This design was run with a modified .lib file in place of the original IHP SG13G2 PDK's. Gate delays, capacitances and power were changed (see the excerpt below), so these are not the results of the original IHP SG13G2. The PDK's .lef, .gds and wire RC files are unchanged.

`config.mk`:
```
export PLATFORM = ihp-sg13g2
export DESIGN_NAME = sync_fifo_flags_flat
export DESIGN_NICKNAME = d
export VERILOG_FILES = /design/src/rtl/sync_fifo_flags_if.sv /design/src/rtl/sync_fifo_flags.sv /design/src/flat_wrapper.sv
export SDC_FILE = /design/constraint.sdc
export NUM_CORES = 1
export LEC_CHECK = 0
export ABC_AREA = 0
export BUFFER_PORTS_ARGS = -buffer_cell sg13g2_buf_2
export CORE_ASPECT_RATIO = 1.5
export CORE_UTILIZATION = 50
export DETAILED_ROUTE_END_ITERATION = 16
export GPL_TIMING_DRIVEN = 0
export HOLD_SLACK_MARGIN = 0.03
export LIB_FILES = /design/modified/sg13g2_stdcell_typ_1p20V_25C.lib
export PLACE_DENSITY_LB_ADDON = 0.3
export SLEW_MARGIN = 20
export SYNTH_ARGS = -nofsm -noshare
export SYNTH_HDL_FRONTEND = slang
export SYNTH_SLANG_ARGS = --single-unit
```
`constraint.sdc`:
```
create_clock -name clk -period 5.8 [get_ports clk]
set_clock_uncertainty 0.1 [all_clocks]
set_input_delay 0.87 -clock clk [delete_from_list [all_inputs] [get_ports clk]]
set_output_delay 0.87 -clock clk [all_outputs]
set_load 0.02 [all_outputs]
```
`src/rtl/sync_fifo_flags_if.sv`:
```
// ---------------------------------------------------------------------------
// sync_fifo_flags_if
// Bundles the producer/consumer handshake and status signals of
// sync_fifo_flags so that the FIFO and its users connect through one port.
//
// Parameters:
//   DATA_WIDTH  width of din/dout
//   ADDR_WIDTH  log2 of FIFO depth; count is ADDR_WIDTH+1 bits wide
//
// Signals:
//   wr_en, din          write request and data        (master -> slave)
//   rd_en               read request                  (master -> slave)
//   clr_err             clears overflow/underflow     (master -> slave)
//   dout                read data                     (slave -> master)
//   full, empty         occupancy extremes            (slave -> master)
//   almost_full/_empty  threshold flags               (slave -> master)
//   count               occupancy 0..DEPTH            (slave -> master)
//   overflow/underflow  sticky error flags            (slave -> master)
//
// Modports: master = the user of the FIFO, slave = the FIFO itself.
// ---------------------------------------------------------------------------
interface sync_fifo_flags_if #(
  parameter int DATA_WIDTH = 32,
  parameter int ADDR_WIDTH = 4
);
  logic                  wr_en;
  logic [DATA_WIDTH-1:0] din;
  logic                  rd_en;
  logic                  clr_err;
  logic [DATA_WIDTH-1:0] dout;
  logic                  full;
  logic                  empty;
  logic                  almost_full;
  logic                  almost_empty;
  logic [ADDR_WIDTH:0]   count;
  logic                  overflow;
  logic                  underflow;

  modport master (
    output wr_en, din, rd_en, clr_err,
    input  dout, full, empty, almost_full, almost_empty, count,
           overflow, underflow
  );

  modport slave (
    input  wr_en, din, rd_en, clr_err,
    output dout, full, empty, almost_full, almost_empty, count,
           overflow, underflow
  );
endinterface

```
`src/rtl/sync_fifo_flags.sv`:
```
// ---------------------------------------------------------------------------
// sync_fifo_flags
// Single-clock FIFO with occupancy count, programmable almost-full /
// almost-empty thresholds and sticky overflow/underflow flags.
//
// Ports:
//   clk      single clock, rising edge
//   rst_n    asynchronous active-low reset (memory contents are not reset)
//   fifo_if  sync_fifo_flags_if.slave: wr_en/din, rd_en, clr_err in;
//            dout, full, empty, almost_full, almost_empty, count,
//            overflow, underflow out
//
// Compile-time option:
//   SYNC_FIFO_FWFT_EN  defined   -> first-word-fall-through read port,
//                                   dout = head word while not empty, else 0
//                      undefined -> standard read port, dout registered and
//                                   updated on each accepted read (1 cycle)
// ---------------------------------------------------------------------------
module sync_fifo_flags #(
  parameter int DATA_WIDTH    = 32,
  parameter int ADDR_WIDTH    = 4,
  parameter int AFULL_THRESH  = (1 << ADDR_WIDTH) - 2,
  parameter int AEMPTY_THRESH = 2
) (
  input  logic             clk,
  input  logic             rst_n,
  sync_fifo_flags_if.slave fifo_if
);
  localparam int DEPTH = 1 << ADDR_WIDTH;
  localparam int PW    = ADDR_WIDTH + 1;

  localparam logic [PW-1:0] DEPTH_C  = PW'(DEPTH);
  localparam logic [PW-1:0] AFULL_C  = PW'(AFULL_THRESH);
  localparam logic [PW-1:0] AEMPTY_C = PW'(AEMPTY_THRESH);
  localparam logic [PW-1:0] PTR_ONE  = PW'(1);

  logic [DATA_WIDTH-1:0] mem_q [DEPTH];

  // Pointers carry one extra wrap bit so count = wr - rd distinguishes
  // full (DEPTH) from empty (0) without a separate flag.
  logic [PW-1:0] wr_ptr_q, wr_ptr_d;
  logic [PW-1:0] rd_ptr_q, rd_ptr_d;
  logic          overflow_q, overflow_d;
  logic          underflow_q, underflow_d;

  logic [PW-1:0]         count_w;
  logic                  full_w;
  logic                  empty_w;
  logic                  wr_acc;
  logic                  rd_acc;
  logic [ADDR_WIDTH-1:0] wr_addr;
  logic [ADDR_WIDTH-1:0] rd_addr;

  // Status decodes only from registered pointers, never from inputs.
  assign count_w = wr_ptr_q - rd_ptr_q;
  assign full_w  = (count_w == DEPTH_C);
  assign empty_w = (count_w == '0);

  assign wr_acc  = fifo_if.wr_en && !full_w;
  assign rd_acc  = fifo_if.rd_en && !empty_w;
  assign wr_addr = wr_ptr_q[ADDR_WIDTH-1:0];
  assign rd_addr = rd_ptr_q[ADDR_WIDTH-1:0];

  always_comb begin
    wr_ptr_d    = wr_ptr_q;
    rd_ptr_d    = rd_ptr_q;
    overflow_d  = overflow_q;
    underflow_d = underflow_q;

    if (wr_acc) wr_ptr_d = wr_ptr_q + PTR_ONE;
    if (rd_acc) rd_ptr_d = rd_ptr_q + PTR_ONE;

    // Clear first so a same-cycle error event overrides clr_err.
    if (fifo_if.clr_err) begin
      overflow_d  = 1'b0;
      underflow_d = 1'b0;
    end
    if (fifo_if.wr_en && full_w)  overflow_d  = 1'b1;
    if (fifo_if.rd_en && empty_w) underflow_d = 1'b1;
  end

  always_ff @(posedge clk or negedge rst_n) begin
    if (!rst_n) begin
      wr_ptr_q    <= '0;
      rd_ptr_q    <= '0;
      overflow_q  <= 1'b0;
      underflow_q <= 1'b0;
    end else begin
      wr_ptr_q    <= wr_ptr_d;
      rd_ptr_q    <= rd_ptr_d;
      overflow_q  <= overflow_d;
      underflow_q <= underflow_d;
    end
  end

  // Storage array is deliberately left out of reset so it maps to RAM.
  always_ff @(posedge clk) begin
    if (wr_acc) mem_q[wr_addr] <= fifo_if.din;
  end

`ifdef SYNC_FIFO_FWFT_EN
  // Head word is visible as soon as the pointers say it exists; a pop
  // moves rd_ptr and the next word appears in the same cycle.
  assign fifo_if.dout = empty_w ? '0 : mem_q[rd_addr];
`else
  logic [DATA_WIDTH-1:0] dout_q;

  // Write and read can never hit the same slot in one cycle: a read of the
  // slot being written would require empty, where the read is rejected.
  always_ff @(posedge clk or negedge rst_n) begin
    if (!rst_n) begin
      dout_q <= '0;
    end else if (rd_acc) begin
      dout_q <= mem_q[rd_addr];
    end
  end

  assign fifo_if.dout = dout_q;
`endif

  assign fifo_if.count        = count_w;
  assign fifo_if.full         = full_w;
  assign fifo_if.empty        = empty_w;
  assign fifo_if.almost_full  = (count_w >= AFULL_C);
  assign fifo_if.almost_empty = (count_w <= AEMPTY_C);
  assign fifo_if.overflow     = overflow_q;
  assign fifo_if.underflow    = underflow_q;

endmodule

```
`src/flat_wrapper.sv`:
```
// flat-port wrapper written by rule: the top's interface ports become plain ports
module sync_fifo_flags_flat 
#(
  parameter int DATA_WIDTH    = 32,
  parameter int ADDR_WIDTH    = 4,
  parameter int AFULL_THRESH  = (1 << ADDR_WIDTH) - 2,
  parameter int AEMPTY_THRESH = 2
)
  (clk, rst_n, fifo_if_wr_en, fifo_if_din, fifo_if_rd_en, fifo_if_clr_err, fifo_if_dout, fifo_if_full, fifo_if_empty, fifo_if_almost_full, fifo_if_almost_empty, fifo_if_count, fifo_if_overflow, fifo_if_underflow);
  sync_fifo_flags_if #(.DATA_WIDTH(DATA_WIDTH), .ADDR_WIDTH(ADDR_WIDTH)) fifo_if_i ();
  input  logic clk;
  input  logic rst_n;
  input wire logic [$bits(fifo_if_i.wr_en)-1:0] fifo_if_wr_en;
  input wire logic [$bits(fifo_if_i.din)-1:0] fifo_if_din;
  input wire logic [$bits(fifo_if_i.rd_en)-1:0] fifo_if_rd_en;
  input wire logic [$bits(fifo_if_i.clr_err)-1:0] fifo_if_clr_err;
  output wire logic [$bits(fifo_if_i.dout)-1:0] fifo_if_dout;
  output wire logic [$bits(fifo_if_i.full)-1:0] fifo_if_full;
  output wire logic [$bits(fifo_if_i.empty)-1:0] fifo_if_empty;
  output wire logic [$bits(fifo_if_i.almost_full)-1:0] fifo_if_almost_full;
  output wire logic [$bits(fifo_if_i.almost_empty)-1:0] fifo_if_almost_empty;
  output wire logic [$bits(fifo_if_i.count)-1:0] fifo_if_count;
  output wire logic [$bits(fifo_if_i.overflow)-1:0] fifo_if_overflow;
  output wire logic [$bits(fifo_if_i.underflow)-1:0] fifo_if_underflow;
  assign fifo_if_i.wr_en = fifo_if_wr_en;
  assign fifo_if_i.din = fifo_if_din;
  assign fifo_if_i.rd_en = fifo_if_rd_en;
  assign fifo_if_i.clr_err = fifo_if_clr_err;
  assign fifo_if_dout = fifo_if_i.dout;
  assign fifo_if_full = fifo_if_i.full;
  assign fifo_if_empty = fifo_if_i.empty;
  assign fifo_if_almost_full = fifo_if_i.almost_full;
  assign fifo_if_almost_empty = fifo_if_i.almost_empty;
  assign fifo_if_count = fifo_if_i.count;
  assign fifo_if_overflow = fifo_if_i.overflow;
  assign fifo_if_underflow = fifo_if_i.underflow;
  sync_fifo_flags #(.DATA_WIDTH(DATA_WIDTH), .ADDR_WIDTH(ADDR_WIDTH), .AFULL_THRESH(AFULL_THRESH), .AEMPTY_THRESH(AEMPTY_THRESH)) u_core (.clk(clk), .rst_n(rst_n), .fifo_if(fifo_if_i));
endmodule
```
`ihp-sg13g2_excerpts/config.mk`:
```
# Excerpt of ihp-sg13g2/config.mk
# The design's config.mk overrides what is set with ?=.
export DONT_USE_CELLS += \
sg13g2_lgcp_1 \
sg13g2_sighold \
sg13g2_slgcp_1 \
sg13g2_dfrbp_2
export IO_PLACER_V ?= Metal2
export IO_PLACER_H ?= Metal3
export CORE_MARGIN ?= 17.5
export PLACE_DENSITY ?= 0.65
export MIN_ROUTING_LAYER    ?= Metal2
export MAX_ROUTING_LAYER    ?= Metal5
```
`ihp-sg13g2_excerpts/tech.lef`:
```
# Excerpt of ihp-sg13g2/lef/sg13g2_tech.lef
LAYER Metal2
  TYPE ROUTING ;
  DIRECTION VERTICAL ;
  PITCH 0.48 ;
  WIDTH 0.20 ;
END Metal2
LAYER Metal3
  TYPE ROUTING ;
  DIRECTION HORIZONTAL ;
  PITCH 0.42 ;
  WIDTH 0.20 ;
END Metal3
LAYER Metal4
  TYPE ROUTING ;
  DIRECTION VERTICAL ;
  PITCH 0.48 ;
  WIDTH 0.20 ;
END Metal4
LAYER Metal5
  TYPE ROUTING ;
  DIRECTION HORIZONTAL ;
  PITCH 0.42 ;
  WIDTH 0.20 ;
END Metal5
# Excerpt of ihp-sg13g2/lef/sg13g2_stdcell.lef
SITE CoreSite
  CLASS CORE ;
  SIZE 0.48 BY 3.78 ;
END CoreSite
```
`ihp-sg13g2_excerpts/setRC.tcl`:
```
# Excerpt of ihp-sg13g2/setRC.tcl
# Resistance in kohm and capacitance in pF, per um of wire. Final timing uses extracted values instead.
set_layer_rc -layer Metal2 -resistance 2.53519E-03 -capacitance 1.69121E-04
set_layer_rc -layer Metal3 -resistance 1.54329E-03 -capacitance 1.82832E-04
set_layer_rc -layer Metal4 -resistance 6.31424E-04 -capacitance 1.66454E-04
set_layer_rc -layer Metal5 -resistance 6.84051E-04 -capacitance 8.57431E-05
set_wire_rc -signal -resistance 2.07259E-03 -capacitance 1.73072E-04
set_wire_rc -clock -resistance 2.48603E-03 -capacitance 1.44812E-04
```
`ihp-sg13g2_excerpts/modified/cells.lib`:
```
/* modified .lib: these are not the original PDK's values */
/* Excerpt of the modified library that the flow read. It holds, for a selection of cell families,
   the type with the most total area after synthesis of the first run. It also covers part of the
   worst setup path after layout of the first run. Some of that path's arcs have their delay table,
   with only the index points near the path's slews and loads. Where several tables fit an arc's
   edges, the slowest sets its delay; tables that set no delay on this path are left out. Further
   tables are examples, with their first few index points only. Other cells, attributes and tables
   are omitted. */
/* /design/modified/sg13g2_stdcell_typ_1p20V_25C.lib (modified) */
library (sg13g2_stdcell_typ_1p20V_25C) {
  delay_model : table_lookup;
  capacitive_load_unit (1,pf);
  leakage_power_unit : "1pW";
  time_unit : "1ns";
  voltage_unit : "1V";
  nom_voltage : 1.2;
  power_lut_template (POWER_7x7ds1) {
    variable_1 : input_transition_time;
    variable_2 : total_output_net_capacitance;
  }
  lu_table_template (TIMING_DELAY_7x7ds1) {
    variable_1 : input_net_transition;
    variable_2 : total_output_net_capacitance;
  }
  power_lut_template (passive_POWER_7x1ds1) {
    variable_1 : input_transition_time;
  }
  cell (sg13g2_a21oi_1) {
    area : 9.072;
    cell_leakage_power : 132.793;
    pin (Y) {
      direction : "output";
      function : "!((A1*A2)+B1)";
      timing () {
        related_pin : "A1";
        timing_sense : negative_unate;
        timing_type : combinational;
        cell_rise (TIMING_DELAY_7x7ds1) {
          index_1 ("0.0186, 0.0966, 0.174");
          index_2 ("0.001, 0.0234");
          values ( \
            "0.0572304, 0.218018", \
            "0.0886303, 0.257618", \
            "0.105819, 0.290911" \
          );
        }
      }
    }
    pin (A1) {
      direction : "input";
      capacitance : 0.00298378;
    }
    pin (A2) {
      direction : "input";
      capacitance : 0.003019;
    }
    pin (B1) {
      direction : "input";
      capacitance : 0.00284951;
    }
  }
  cell (sg13g2_and2_1) {
    area : 9.072;
    cell_leakage_power : 200.911;
    pin (X) {
      direction : "output";
      function : "(A*B)";
      timing () {
        related_pin : "A";
        timing_sense : positive_unate;
        timing_type : combinational;
        cell_fall (TIMING_DELAY_7x7ds1) {
          index_1 ("0.0966, 0.174");
          index_2 ("0.001, 0.0234");
          values ( \
            "0.0899375, 0.147249", \
            "0.110853, 0.169767" \
          );
        }
      }
    }
    pin (A) {
      direction : "input";
      capacitance : 0.00261884;
    }
    pin (B) {
      direction : "input";
      capacitance : 0.0026122;
    }
  }
  cell (sg13g2_buf_1) {
    area : 7.2576;
    pin (X) {
      direction : "output";
      function : "A";
      timing () {
        related_pin : "A";
        timing_sense : positive_unate;
        timing_type : combinational;
        cell_rise (TIMING_DELAY_7x7ds1) {
          index_1 ("0.0186, 0.0966, 0.174, 0.3294, 0.6408, 1.263");
          index_2 ("0.001, 0.0234, 0.039, 0.0648, 0.108");
          values ( \
            "0.0685872, 0.159135, 0.21927, 0.31853, 0.484337", \
            "0.114505, 0.205935, 0.266167, 0.365272, 0.531333", \
            "0.143227, 0.235675, 0.295793, 0.395065, 0.560904", \
            "0.183413, 0.279732, 0.339737, 0.43856, 0.604204", \
            "0.237437, 0.343631, 0.403121, 0.501819, 0.666848", \
            "0.31017, 0.434937, 0.49432, 0.59223, 0.757482" \
          );
        }
      }
    }
    pin (A) {
      direction : "input";
      capacitance : 0.00210495;
    }
  }
  cell (sg13g2_buf_2) {
    area : 9.072;
    pin (X) {
      direction : "output";
      function : "A";
      timing () {
        related_pin : "A";
        timing_sense : positive_unate;
        timing_type : combinational;
        cell_rise (TIMING_DELAY_7x7ds1) {
          index_1 ("0.0186, 0.0966, 0.174, 0.3294");
          index_2 ("0.001, 0.0468");
          values ( \
            "0.0773743, 0.174159", \
            "0.129042, 0.227318", \
            "0.162472, 0.262792", \
            "0.210853, 0.317009" \
          );
        }
      }
    }
    pin (A) {
      direction : "input";
      capacitance : 0.00243591;
    }
  }
  cell (sg13g2_buf_8) {
    area : 23.5872;
    cell_leakage_power : 533.371;
    pin (X) {
      direction : "output";
      function : "A";
      internal_power () {
        related_pin : "A";
        rise_power (POWER_7x7ds1) {
          index_1 ("0.0186, 0.0966, 0.174");
          index_2 ("0.001, 0.1872, 0.312");
          values ( \
            "0.055359, 0.0616904, 0.0620106", \
            "0.0542685, 0.0586496, 0.0601644", \
            "0.0549499, 0.0577326, 0.0580785" \
          );
        }
      }
    }
    pin (A) {
      direction : "input";
      capacitance : 0.00796618;
    }
  }
  cell (sg13g2_dfrbpq_1) {
    area : 48.9888;
    cell_leakage_power : 735.143;
    pin (Q) {
      direction : "output";
      function : "IQ";
      timing () {
        related_pin : "CLK";
        timing_sense : non_unate;
        timing_type : rising_edge;
        cell_rise (TIMING_DELAY_7x7ds1) {
          index_1 ("0.0186, 0.0966, 0.174");
          index_2 ("0.001, 0.0234, 0.039");
          values ( \
            "0.203206, 0.288023, 0.344334", \
            "0.252048, 0.337613, 0.394074", \
            "0.285418, 0.370825, 0.427272" \
          );
        }
      }
    }
    pin (CLK) {
      direction : "input";
      capacitance : 0.00254811;
      internal_power () {
        rise_power (passive_POWER_7x1ds1) {
          index_1 ("0.0186, 0.0966, 0.174");
          values ( \
            "0.0193319, 0.0186559, 0.0187021" \
          );
        }
      }
    }
    pin (D) {
      direction : "input";
      capacitance : 0.00130605;
    }
    pin (RESET_B) {
      direction : "input";
      capacitance : 0.00467973;
    }
    ff (IQ,IQN) {
      clear : "RESET_B'";
      clocked_on : "CLK";
      next_state : "D";
    }
  }
  cell (sg13g2_inv_16) {
    area : 34.4736;
    cell_leakage_power : 947.097;
    pin (Y) {
      direction : "output";
      function : "!(A)";
      timing () {
        related_pin : "A";
        timing_sense : negative_unate;
        timing_type : combinational;
        cell_rise (TIMING_DELAY_7x7ds1) {
          index_1 ("0.0186, 0.0966");
          index_2 ("0.001, 0.3744, 0.624");
          values ( \
            "0.0249065, 0.115802, 0.172912", \
            "0.04373, 0.171035, 0.230244" \
          );
        }
      }
    }
    pin (A) {
      direction : "input";
      capacitance : 0.0326555;
    }
  }
  cell (sg13g2_mux2_1) {
    area : 18.144;
    cell_leakage_power : 231.559;
    pin (X) {
      direction : "output";
      function : "(!S*A0)+(S*A1)";
      timing () {
        related_pin : "A0";
        timing_sense : positive_unate;
        timing_type : combinational;
        cell_rise (TIMING_DELAY_7x7ds1) {
          index_1 ("0.0186, 0.0966, 0.174");
          index_2 ("0.001, 0.0234, 0.039");
          values ( \
            "0.114311, 0.216491, 0.280719", \
            "0.165695, 0.268357, 0.332724", \
            "0.200662, 0.304616, 0.36919" \
          );
        }
      }
      internal_power () {
        related_pin : "S";
        rise_power (POWER_7x7ds1) {
          index_1 ("0.0186, 0.0966, 0.174");
          index_2 ("0.001, 0.0234");
          values ( \
            "0.0155213, 0.0161721", \
            "0.0153651, 0.0159829", \
            "0.0153117, 0.0158085" \
          );
        }
      }
    }
    pin (A0) {
      direction : "input";
      capacitance : 0.00222444;
    }
    pin (A1) {
      direction : "input";
      capacitance : 0.00230769;
    }
    pin (S) {
      direction : "input";
      capacitance : 0.00404025;
    }
  }
  cell (sg13g2_nand2_1) {
    area : 7.2576;
    cell_leakage_power : 85.3079;
    pin (Y) {
      direction : "output";
      function : "!(A*B)";
      timing () {
        related_pin : "A";
        timing_sense : negative_unate;
        timing_type : combinational;
        cell_rise (TIMING_DELAY_7x7ds1) {
          index_1 ("0.0186, 0.0966, 0.174");
          index_2 ("0.001, 0.0234, 0.039");
          values ( \
            "0.0308965, 0.11813, 0.176931", \
            "0.0594396, 0.176138, 0.237036", \
            "0.0736838, 0.222099, 0.29027" \
          );
        }
      }
    }
    pin (A) {
      direction : "input";
      capacitance : 0.00274163;
    }
    pin (B) {
      direction : "input";
      capacitance : 0.00282921;
    }
  }
  cell (sg13g2_nor3_1) {
    area : 9.072;
    cell_leakage_power : 66.5589;
    pin (Y) {
      direction : "output";
      function : "!(A+B+C)";
    }
    pin (A) {
      direction : "input";
      capacitance : 0.00286043;
    }
    pin (B) {
      direction : "input";
      capacitance : 0.00287115;
    }
    pin (C) {
      direction : "input";
      capacitance : 0.00275382;
    }
  }
  cell (sg13g2_nor4_1) {
    area : 10.8864;
    pin (Y) {
      direction : "output";
      function : "!(A+B+C+D)";
      timing () {
        related_pin : "C";
        timing_sense : negative_unate;
        timing_type : combinational;
        cell_rise (TIMING_DELAY_7x7ds1) {
          index_1 ("0.0186, 0.0966, 0.174");
          index_2 ("0.001, 0.0234");
          values ( \
            "0.11911, 0.444749", \
            "0.148311, 0.476272", \
            "0.169027, 0.506139" \
          );
        }
      }
    }
    pin (A) {
      direction : "input";
      capacitance : 0.00283741;
    }
    pin (B) {
      direction : "input";
      capacitance : 0.00285285;
    }
    pin (C) {
      direction : "input";
      capacitance : 0.00282371;
    }
    pin (D) {
      direction : "input";
      capacitance : 0.00269096;
    }
  }
  cell (sg13g2_o21ai_1) {
    area : 9.072;
    cell_leakage_power : 150.702;
    pin (Y) {
      direction : "output";
      function : "!((A1+A2)*B1)";
      timing () {
        related_pin : "B1";
        timing_sense : negative_unate;
        timing_type : combinational;
        when : "(!A1 * A2)";
        cell_fall (TIMING_DELAY_7x7ds1) {
          index_1 ("0.3294, 0.6408");
          index_2 ("0.001, 0.0234");
          values ( \
            "0.0665363, 0.218114", \
            "0.0823825, 0.283425" \
          );
        }
      }
    }
    pin (A1) {
      direction : "input";
      capacitance : 0.00374242;
    }
    pin (A2) {
      direction : "input";
      capacitance : 0.00370807;
    }
    pin (B1) {
      direction : "input";
      capacitance : 0.00356269;
    }
  }
  cell (sg13g2_or4_1) {
    area : 14.5152;
    cell_leakage_power : 148.931;
    pin (X) {
      direction : "output";
      function : "(A+B+C+D)";
      timing () {
        related_pin : "A";
        timing_sense : positive_unate;
        timing_type : combinational;
        cell_rise (TIMING_DELAY_7x7ds1) {
          index_1 ("0.0186, 0.0966, 0.174");
          index_2 ("0.001, 0.0234");
          values ( \
            "0.059444, 0.120728", \
            "0.0973544, 0.158504", \
            "0.123551, 0.185787" \
          );
        }
      }
    }
    pin (A) {
      direction : "input";
      capacitance : 0.00263961;
    }
    pin (B) {
      direction : "input";
      capacitance : 0.00254709;
    }
    pin (C) {
      direction : "input";
      capacitance : 0.00251368;
    }
    pin (D) {
      direction : "input";
      capacitance : 0.00242994;
    }
  }
  cell (sg13g2_tiehi) {
    area : 7.2576;
    cell_leakage_power : 54.0015;
    pin (L_HI) {
      direction : "output";
      function : "1";
    }
  }
  cell (sg13g2_xnor2_1) {
    area : 14.5152;
    cell_leakage_power : 163.604;
    pin (Y) {
      direction : "output";
      function : "!(A^B)";
      timing () {
        related_pin : "A";
        timing_sense : non_unate;
        timing_type : combinational;
        cell_rise (TIMING_DELAY_7x7ds1) {
          index_1 ("0.0186, 0.0966");
          index_2 ("0.001, 0.0234");
          values ( \
            "0.0777864, 0.266573", \
            "0.117171, 0.312574" \
          );
        }
      }
    }
    pin (A) {
      direction : "input";
      capacitance : 0.00466609;
    }
    pin (B) {
      direction : "input";
      capacitance : 0.0042233;
    }
  }
}
```
Results with the modified .lib:
* Use of the excerpt's cells after synthesis of the first run
** Cells by type
- dfrbpq_1 :: count 556, area 27237.8 um2
- mux2_1 :: count 545, area 9888.5 um2
- buf_8 :: count 58, area 1368.1 um2
- buf_1 :: count 96, area 696.7 um2
- xnor2_1 :: count 12, area 174.2 um2
- buf_2 :: count 17, area 154.2 um2
- a21oi_1 :: count 16, area 145.2 um2
- o21ai_1 :: count 13, area 117.9 um2
- nor3_1 :: count 7, area 63.5 um2
- nand2_1 :: count 8, area 58.1 um2
- and2_1 :: count 5, area 45.4 um2
- inv_16 :: count 1, area 34.5 um2
- nor4_1 :: count 2, area 21.8 um2
- or4_1 :: count 1, area 14.5 um2
- tiehi :: count 1, area 7.3 um2
- types not in the excerpt (20) :: count 226, area 7072.5 um2
- all cells :: count 1564, area 47100.0 um2

* Slew, load and delay along the final worst setup path of the first run
Extracted parasitics: loads include the wires, and delays are computed at the effective capacitance, not at the whole load.
** Start of the path
- Kind :: reg2out
- Clock arrival at the launching flip-flop :: 0.4539 ns
** Arc by arc
- dfrbpq_1 :: arc CLK->Q, transitions rise->rise, input wire delay 0.0000 ns, input transition 0.0326 ns, fanout 1, load 0.0027 pF, cell delay 0.2182 ns
- buf_1 :: arc A->X, transitions rise->rise, input wire delay 0.0000 ns, input transition 0.0300 ns, fanout 4, load 0.0148 pF, cell delay 0.1313 ns
- buf_2 :: arc A->X, transitions rise->rise, input wire delay 0.0001 ns, input transition 0.0943 ns, fanout 3, load 0.0310 pF, cell delay 0.1914 ns
- buf_1 :: arc A->X, transitions rise->rise, input wire delay 0.0001 ns, input transition 0.1016 ns, fanout 8, load 0.0602 pF, cell delay 0.3488 ns
- buf_1 :: arc A->X, transitions rise->rise, input wire delay 0.0015 ns, input transition 0.3437 ns, fanout 3, load 0.0349 pF, cell delay 0.3265 ns
- buf_1 :: arc A->X, transitions rise->rise, input wire delay 0.0003 ns, input transition 0.2055 ns, fanout 8, load 0.0725 pF, cell delay 0.4310 ns
- o21ai_1 :: arc B1->Y, transitions rise->fall, input wire delay 0.0009 ns, input transition 0.4124 ns, fanout 2, load 0.0087 pF, cell delay 0.1271 ns
- and2_1 :: arc A->X, transitions fall->fall, input wire delay 0.0001 ns, input transition 0.1039 ns, fanout 2, load 0.0166 pF, cell delay 0.1315 ns
- nor4_1 :: arc C->Y, transitions fall->rise, input wire delay 0.0005 ns, input transition 0.0612 ns, fanout 1, load 0.0035 pF, cell delay 0.1719 ns
- buf_2 :: arc A->X, transitions rise->rise, input wire delay 0.0000 ns, input transition 0.1682 ns, fanout 1, load 0.0233 pF, cell delay 0.2086 ns
** At the end point
- Arrival :: 2.7441 ns
- Data required time :: 4.8300 ns
- Slack :: 2.0859 ns

Results with the modified .lib:
==> results.cfg, run 1 <==
[synthesis]
synth-seq-cells = 556
synth-compound-area-share_pct = 0.786
netlist_area_um2 = 47100
synthMuxAreaShare_pct = 33.9
ys_types = 35
synth_top_area_share_pct = 57.8
synth_comb_area_leader = multiplexers
syn_area_per_cell_um2 = 30.1
synthXorXnorAreaFrac_pct = 0.493
yosys.area.top_type = dfrbpq_1
syn_inst = 1564
synth.most_common_cell = dfrbpq_1
ys_warn_count = 1
seq_area_frac_synth_pct = 57.8
synth_simple_gate_area_share_pct = 1.07
synthFlopType = dfrbpq_1
synth_area_leaders = dfrbpq_1 (58%), mux2_1 (21%), mux4_1 (13%)
synth_commonest_cells = dfrbpq_1 (556), mux2_1 (545), mux4_1 (160)

[worst_setup_path]
rr_endpoint = u_core.mem_q[0][5]
worst_r2r_path_depth = 14
worst_setup_path_start_kind = register
critical_path_arrival_ns = 2.74
critical_path_required_ns = 4.83
crit_fanout = 8
crit_path_end_kind = primary output
rr_startpoint = u_core.wr_ptr_q[2]
path_class = reg2out
r2r_slack_ns = 2.50

[drt]
wl_per_cell_um = 41.2
vias = 15000
vias_per_cell = 6.40
wl_metal3_um = 38300
wl_metal4_um = 3820
first_pass_iters = 5
totalWireLength_um = 96700
wl_metal2_um = 54500
drc = 0
ant_nets = 0
first_iter_violations = 990

[timing]
period_needed_ns = 3.71
hold_violations = 0
max_freq_mhz = 269
post-route-period-util_pct = 64.0
report.final.setup_viol = 0
setup_ws_ns = 2.09
drv_slew = 0
grt_setup_unrepaired = no
worstMarginPinSlew_ns = 0.751
whs_ns = 0.333
drv_fanout = 1
tns_ns = 0
maxSlewHeadroom_pct = 70.1

[power]
p_total_mw = 25.8
peakVddDrop_mv = 3.32
leakage_nw = 2710
powerDensity_nw_per_um2 = 456

[floorplanning]
initial_core_util_pct = 50.3
die_area_um2 = 117000
die_h_um = 411
die_w_um = 286
std_cell_rows = 99
tapCellCount = 0
coreArea_um2 = 93600
io_pins = 80

[worst_hold_path]
hp-start = u_core.mem_q[0][4]
min_delay_worst_endpoint = u_core.mem_q[0][4]
min_path_type = reg2reg
min_delay_path_depth = 1

[global_routing]
antenna_found_initial = 1
grt_pass1_wl_um = 139000
grt_pass1_vias = 16100
grt_overflow = 0
grt_start_max_net_pins = 17
grt_use_total_pct = 10.7

[clock_tree]
post_cts.repair.setup_buffers = 0
numCtsBuffers = 87
cts_tree = built
cts_resized = 0
hold_buffers = 0
cts.path.max_buffers = 3
htreeDepth = 4
path_clk_slew_ns = 0.03
root_buffer = buf_16
cts_sinks = 556
clk_latency_ns = 0.46

[cells_and_area]
drive_gt1_share_pct = 10.3
fin_nets = 2376
instances_no_fill = 2348
area_growth_pct = 20.1
antennaDiodeCount = 0

[placement]
place_inst = 2250
post-dp-hpwl_um = 74400
finalWeightedCongestion = 0.464
io_buffers = 45
dp_slack_ns = 2.53

[outcome]
violations = max-fanout violations
outcome = complete, but fails checks

[flow_run]
maxCapViolCount = 0
## worst max-delay path: stages (launching register included)
cell and delay (ns):
dfrbpq_1 0.22, buf_1 0.13, buf_2 0.19, buf_1 0.35, buf_1 0.33, buf_1 0.43, o21ai_1 0.13, and2_1 0.13
nor4_1 0.17, buf_2 0.21
## report_power, final
group | internal [mW] | total, mW | switching, mW
Clock | 3.63 | 4.76 | 1.13
Combinational | 5.08 | 6.98 | 1.90
Sequential | 13.5 | 14.1 | 0.560
Total | 22.2 | 25.8 | 3.59
## layout by cell type (no fill, tap or decap), drive strengths merged
cell    netlist  final
dfrbpq      556    556
mux2        545    545
tiehi         1    512
buf         189    461
mux4        160    160
a21oi        18     18
o21ai        13     13
xnor2        12     12
nand2         8      8
nor3          7      7
inv           6      7
nand3         6      6
nor2b         6      6
nand2b        5      5
and2          5      5
nor2          5      5
a21o          5      5
xor2          4      4
and3          3      3
nor4          2      2
nand4         2      2
a221oi        1      1
or3           1      1
and4          1      1
or4           1      1
or2           1      1
nand3b        1      1
## final cells by class
cell class	count	area [µm²]
Clock buffer	97	4400
Inverter	6	65.3
Timing Repair Buffer	175	1350
Tie cell	512	3720
Multi-Input combinational cell	812	17100
Buffer	189	2700
Fill cell	4246	37000
Clock inverter	1	10.9
Sequential cell	556	27200
## sequential cells by signal, summed over array words and instances, names as in the netlist
name	flops
u_core.mem_q	512
u_core.wr_ptr_q	5
u_core.fifo_if.overflow	1
u_core.fifo_if.dout	32
u_core.fifo_if.underflow	1
u_core.rd_ptr_q	5
## per-stage QoR
step | area (µm²) | util (%)
4_1_cts | 56600 | 60.4
3_3_place_gp | 51200 | 54.7
6_report | 56600 | 60.4
2_1_floorplan | 50800 | -
5_1_grt | 56600 | 60.4
3_5_place_dp | 52200 | 55.7
## logic make-up after synthesis
family	Yosys count
flops	556
compound gates	37
xor+xnor	16
mux	705
simple gates	54
buf+inv	195
other cells	1
## worst max-delay path by stage
stage | cells after the start | endpoint | slack (ns) | startpoint
6_report | 9 | fifo_if_almost_empty | 2.09 | u_core.rd_ptr_q[2]
5_1_grt | 9 | fifo_if_almost_empty | 1.76 | u_core.rd_ptr_q[2]
4_1_cts | 9 | fifo_if_almost_empty | 2.00 | u_core.rd_ptr_q[2]
3_5_place_dp | 14 | u_core.mem_q[0][20] | 2.53 | u_core.wr_ptr_q[2]
3_3_place_gp | 7 | fifo_if_almost_empty | 2.99 | u_core.rd_ptr_q[2]
2_1_floorplan | 9 | fifo_if_almost_empty | 3.14 | u_core.rd_ptr_q[0]
## routing by layer
metal | track usage [%] | part of all wire [%]
Metal3 | 15.4 | 40
Metal4 | 0.666 | 3.9
Metal5 | 0 | 0.029
Metal2 | 28.0 | 56
Note: power is estimated with default switching activity, not from simulation.
==> run 2: changes to the inputs <==
==> constraint.sdc (replaced) <==
create_clock -name clk -period 3.3 [get_ports clk]
set_clock_uncertainty 0.1 [all_clocks]
set_input_delay 0.495 -clock clk [delete_from_list [all_inputs] [get_ports clk]]
set_output_delay 0.495 -clock clk [all_outputs]
set_load 0.02 [all_outputs]
Results with the modified .lib:
==> results.cfg, run 2 (synthesized netlist as in run 1, its figures left out) <==
[outcome]
outcome = complete, but fails checks
violations = max-fanout violations

[drt]
totalWireLength_um = 96900
drc = 0
wl_metal2_um = 54600
vias_per_cell = 6.41
ant_nets = 0
wl_metal3_um = 38400
vias = 15100
first_pass_iters = 5
first_iter_violations = 922
wl_per_cell_um = 41.3
wl_metal4_um = 3830

[worst_setup_path]
path_class = reg2reg
critical_path_arrival_ns = 3.36
crit_fanout = 8
crit_path_end_kind = register
r2r_slack_ns = 0.13
critical_path_required_ns = 3.49
worst_setup_path_start_kind = register

[global_routing]
grt_overflow = 0
antenna_found_initial = 1
grt_pass1_vias = 16100
grt_start_max_net_pins = 17
grt_pass1_wl_um = 139000
grt_use_total_pct = 10.7

[cells_and_area]
area_growth_pct = 20.2
final_common_cell = dfrbpq_1
mostFrequentLayoutCells = dfrbpq_1 (556), mux2_1 (545), tiehi (512)
finish.instance_area_um2 = 56600
fin_nets = 2376
antennaDiodeCount = 0
drive_gt1_share_pct = 11.0
nFillCells = 4242
largest_reg_flops = 512
max_flop_register = u_core.mem_q

[power]
peakVddDrop_mv = 5.84
leakage_nw = 2710
powerDensity_nw_per_um2 = 802
p_total_mw = 45.4

[floorplanning]
std_cell_rows = 99
die_h_um = 411
io_pins = 80
die_w_um = 286
tapCellCount = 0
die_area_um2 = 117000
initial_core_util_pct = 50.3
coreArea_um2 = 93600

[clock_tree]
clk_latency_ns = 0.46
hold_buffers = 0
cts.path.max_buffers = 3
cts_sinks = 556
htreeDepth = 4
numCtsBuffers = 87
root_buffer = buf_16
path_clk_slew_ns = 0.03
cts_tree = built

[timing]
post-route-period-util_pct = 96.2
maxSlewHeadroom_pct = 70.2
tns_ns = 0
period_needed_ns = 3.17
drv_fanout = 1
worstMarginPinSlew_ns = 0.747
max_freq_mhz = 315
report.final.setup_viol = 0
drv_slew = 0
whs_ns = 0.203
hold_violations = 0
setup_ws_ns = 0.125

[placement]
finalWeightedCongestion = 0.464
io_buffers = 45
dp_slack_ns = 0.0331
place_area_um2 = 52200
post-dp-hpwl_um = 74400

[flow_run]
maxCapViolCount = 0

[worst_hold_path]
min_path_type = in2reg
==> run 2: layout make-up <==
cell class	instances	area, µm²	share of cell area (%)
Inverter	6	65.3	0.115
Clock buffer	97	4400	7.77
Buffer	189	2700	4.76
Tie cell	512	3720	6.56
Multi-Input combinational cell	812	17100	30.2
Timing Repair Buffer	175	1380	2.44
Clock inverter	1	10.9	0.0192
Sequential cell	556	27200	48.1
==> run 2: where the power goes <==
group	switching, mW	internal [mW]
clock	1.98	6.38
sequential	0.984	23.8
combinational	3.35	8.94
==> run 2: path summary, 6_finish.rpt <==
kind | startpoint | endpoint | cells after the start
worst max-delay path | u_core.rd_ptr_q[0] | u_core.mem_q[2][9] | 14
worst min-delay path | fifo_if_clr_err | u_core.fifo_if.underflow | 3
worst max register to register | u_core.rd_ptr_q[0] | u_core.mem_q[2][9] | 14
worst min register to register | u_core.mem_q[0][15] | u_core.mem_q[0][15] | 1
max in group asynchronous | rst_n | u_core.fifo_if.dout[11] | 3
min in group asynchronous | rst_n | u_core.fifo_if.dout[9] | 2
==> run 2: stage by stage <==
step | cells | utilization (%)
finish | 2348 | 60.5
global route | 2348 | 60.5
CTS | 2348 | 60.5
detailed placement | 2250 | 55.7
global placement | 2120 | 54.7
floorplan | 2075 | -
==> run 2: repair_timing <==
item	CTS	global route
setup endpoints to repair	6	84
resized for setup	3	14
setup buffers	0	0
endpoints found under the hold margin	0	0
==> run 2: worst max-delay path, stage by stage (launching register included) <==
cell and delay [ns]:
dfrbpq_1 0.25, buf_8 0.12, nor2b_2 0.19, a221oi_1 0.16, a21oi_2 0.16, xor2_1 0.23
buf_8 0.19, inv_16 0.05, buf_16 0.10, buf_2 0.20, a21oi_2 0.13, buf_8 0.16
buf_8 0.13, buf_1 0.45, mux2_1 0.39
==> run 2: routing by layer <==
| metal | track usage (%) | share of wire [%] | vias up |
|---|---|---|---|
| Metal2 | 28.0 | 56 | 7239 |
| Metal3 | 15.4 | 40 | 351 |
| Metal5 | 0 | 0.024 | - |
| Metal4 | 0.666 | 3.9 | 6 |
| Metal1 | - | - | 7462 |
==> run 3: changes to the inputs <==
--- a/config.mk
+++ b/config.mk
@@ -14,6 +14,7 @@
 export HOLD_SLACK_MARGIN = 0.03
 export LIB_FILES = /design/modified/sg13g2_stdcell_typ_1p20V_25C.lib
 export PLACE_DENSITY_LB_ADDON = 0.3
+export SETUP_SLACK_MARGIN = 0.2
 export SLEW_MARGIN = 20
 export SYNTH_ARGS = -nofsm -noshare
 export SYNTH_HDL_FRONTEND = slang
Results with the modified .lib:
==> results.cfg, run 3 (synthesized netlist as in run 1, its figures left out) <==
[global_routing]
grt_start_max_net_pins = 17
grt_use_total_pct = 10.7
grt_pass1_wl_um = 139000
grt_overflow = 0
antenna_found_initial = 0
grt_pass1_vias = 16100

[cells_and_area]
nFillCells = 4230
final_common_cell = dfrbpq_1
largest_reg_flops = 512
instances_no_fill = 2351
fin_nets = 2379
finish.utilization_pct = 60.6
mostFrequentLayoutCells = dfrbpq_1 (556), mux2_1 (545), tiehi (512)
antennaDiodeCount = 0
drive_gt1_share_pct = 11.7
area_growth_pct = 20.4
max_flop_register = u_core.mem_q

[worst_hold_path]
hp-start = fifo_if_clr_err
min_path_type = in2reg

[drt]
vias = 15100
first_pass_iters = 4
wl_per_cell_um = 41.3
drc = 0
ant_nets = 0
totalWireLength_um = 97000
vias_per_cell = 6.43
first_iter_violations = 918

[outcome]
outcome = complete, but fails checks
violations = max-fanout violations

[timing]
report.final.setup_viol = 0
max_freq_mhz = 330
period_needed_ns = 3.03
tns_ns = 0
whs_ns = 0.202
maxSlewHeadroom_pct = 71.2
grt_setup_unrepaired = yes
worstMarginPinSlew_ns = 0.722
post-route-period-util_pct = 91.9
setup_ws_ns = 0.268
hold_violations = 0
drv_slew = 0
drv_fanout = 1

[worst_setup_path]
critPathLaunch = u_core.rd_ptr_q[0]
rr_startpoint = u_core.rd_ptr_q[0]
crit_fanout = 8
critical_path_arrival_ns = 2.44
path_class = reg2out
critical_path_required_ns = 2.70
crit_path_end_kind = primary output
worst_setup_path_start_kind = register

[floorplanning]
coreArea_um2 = 93600
tapCellCount = 0
die_w_um = 286
die_h_um = 411
io_pins = 80
initial_core_util_pct = 50.3
std_cell_rows = 99
die_area_um2 = 117000

[power]
leakage_nw = 2700
peakVddDrop_mv = 5.68
powerDensity_nw_per_um2 = 801

[flow_run]
maxCapViolCount = 0

[clock_tree]
cts_tree = built
numCtsBuffers = 87
clk_latency_ns = 0.46
cts_sinks = 556
path_clk_slew_ns = 0.03
hold_buffers = 0
htreeDepth = 4
root_buffer = buf_16
cts.path.max_buffers = 3

[placement]
dp_slack_ns = 0.0331
io_buffers = 45
place_inst = 2250
finalWeightedCongestion = 0.464
post-dp-hpwl_um = 74400
## run 3: cell types whose count changed in the layout (fill, tap and decap cells not counted)
| cell | before | now |
|---|---|---|
| a21oi_1 | 16 | 15 |
| a21oi_2 | 2 | 3 |
| buf_1 | 212 | 199 |
| buf_2 | 75 | 87 |
| buf_4 | 12 | 13 |
| buf_8 | 58 | 61 |
## run 3: worst max-delay path: stages, from the launching register on
cell,delay [ns]
dfrbpq_1,0.25
buf_8,0.12
nor2b_2,0.18
a221oi_1,0.16
a21oi_2,0.16
xor2_1,0.23
buf_8,0.19
inv_16,0.05
buf_16,0.10
buf_4,0.15
nor4_1,0.20
buf_2,0.21
## run 3: repair_timing
action | 4_1_cts | 5_1_grt
setup buffers | 0 | 3
endpoints found under the setup margin | 162 | 157
pin swaps | 0 | 4
gates resized for setup | 17 | 22
## run 3: layer usage
| layer | wire [µm] | track usage [%] | up-vias |
|---|---|---|---|
| Metal1 | - | - | 7464 |
| Metal2 | 54600 | 28.0 | 7284 |
| Metal3 | 38500 | 15.4 | 363 |
| Metal4 | 3920 | 0.666 | 2 |
| Metal5 | 6 | 0 | - |
## run 3: final cells by class
class                           instances  area [µm²]  area share, %
Buffer                                189        2700           4.75
Clock buffer                           97        4400           7.76
Clock inverter                          1        10.9         0.0192
Inverter                                6        65.3          0.115
Multi-Input combinational cell        812       17100           30.2
Sequential cell                       556       27200           48.0
Tie cell                              512        3720           6.55
Timing Repair Buffer                  178        1480           2.61
## run 3: power breakdown
part	switching (mW)	internal (mW)	total [mW]
sequential	0.986	23.8	24.8
clock	1.99	6.38	8.37
combinational	3.35	8.98	12.3
total	6.32	39.1	45.5
## run 3: path summary, 6_finish.rpt
check | slack (ns) | depth (start not counted) | to
max reg2reg | 0.32 | 8 | u_core.fifo_if.dout[21]
min reg2reg | 0.33 | 1 | u_core.mem_q[0][4]
max | 0.27 | 11 | fifo_if_almost_empty
min | 0.20 | 3 | u_core.fifo_if.underflow
max in group asynchronous | 1.55 | 3 | u_core.fifo_if.dout[11]
min in group asynchronous | 0.95 | 2 | u_core.fifo_if.dout[9]
## run 3: metrics by stage
step / area (µm²) / total power, mW
detailed placement: 52200 / 37.2
CTS: 56600 / 45.5
global placement: 51200 / 36.6
floorplan: 50800 / 34.4
global route: 56700 / 46.5
finish: 56700 / 45.5
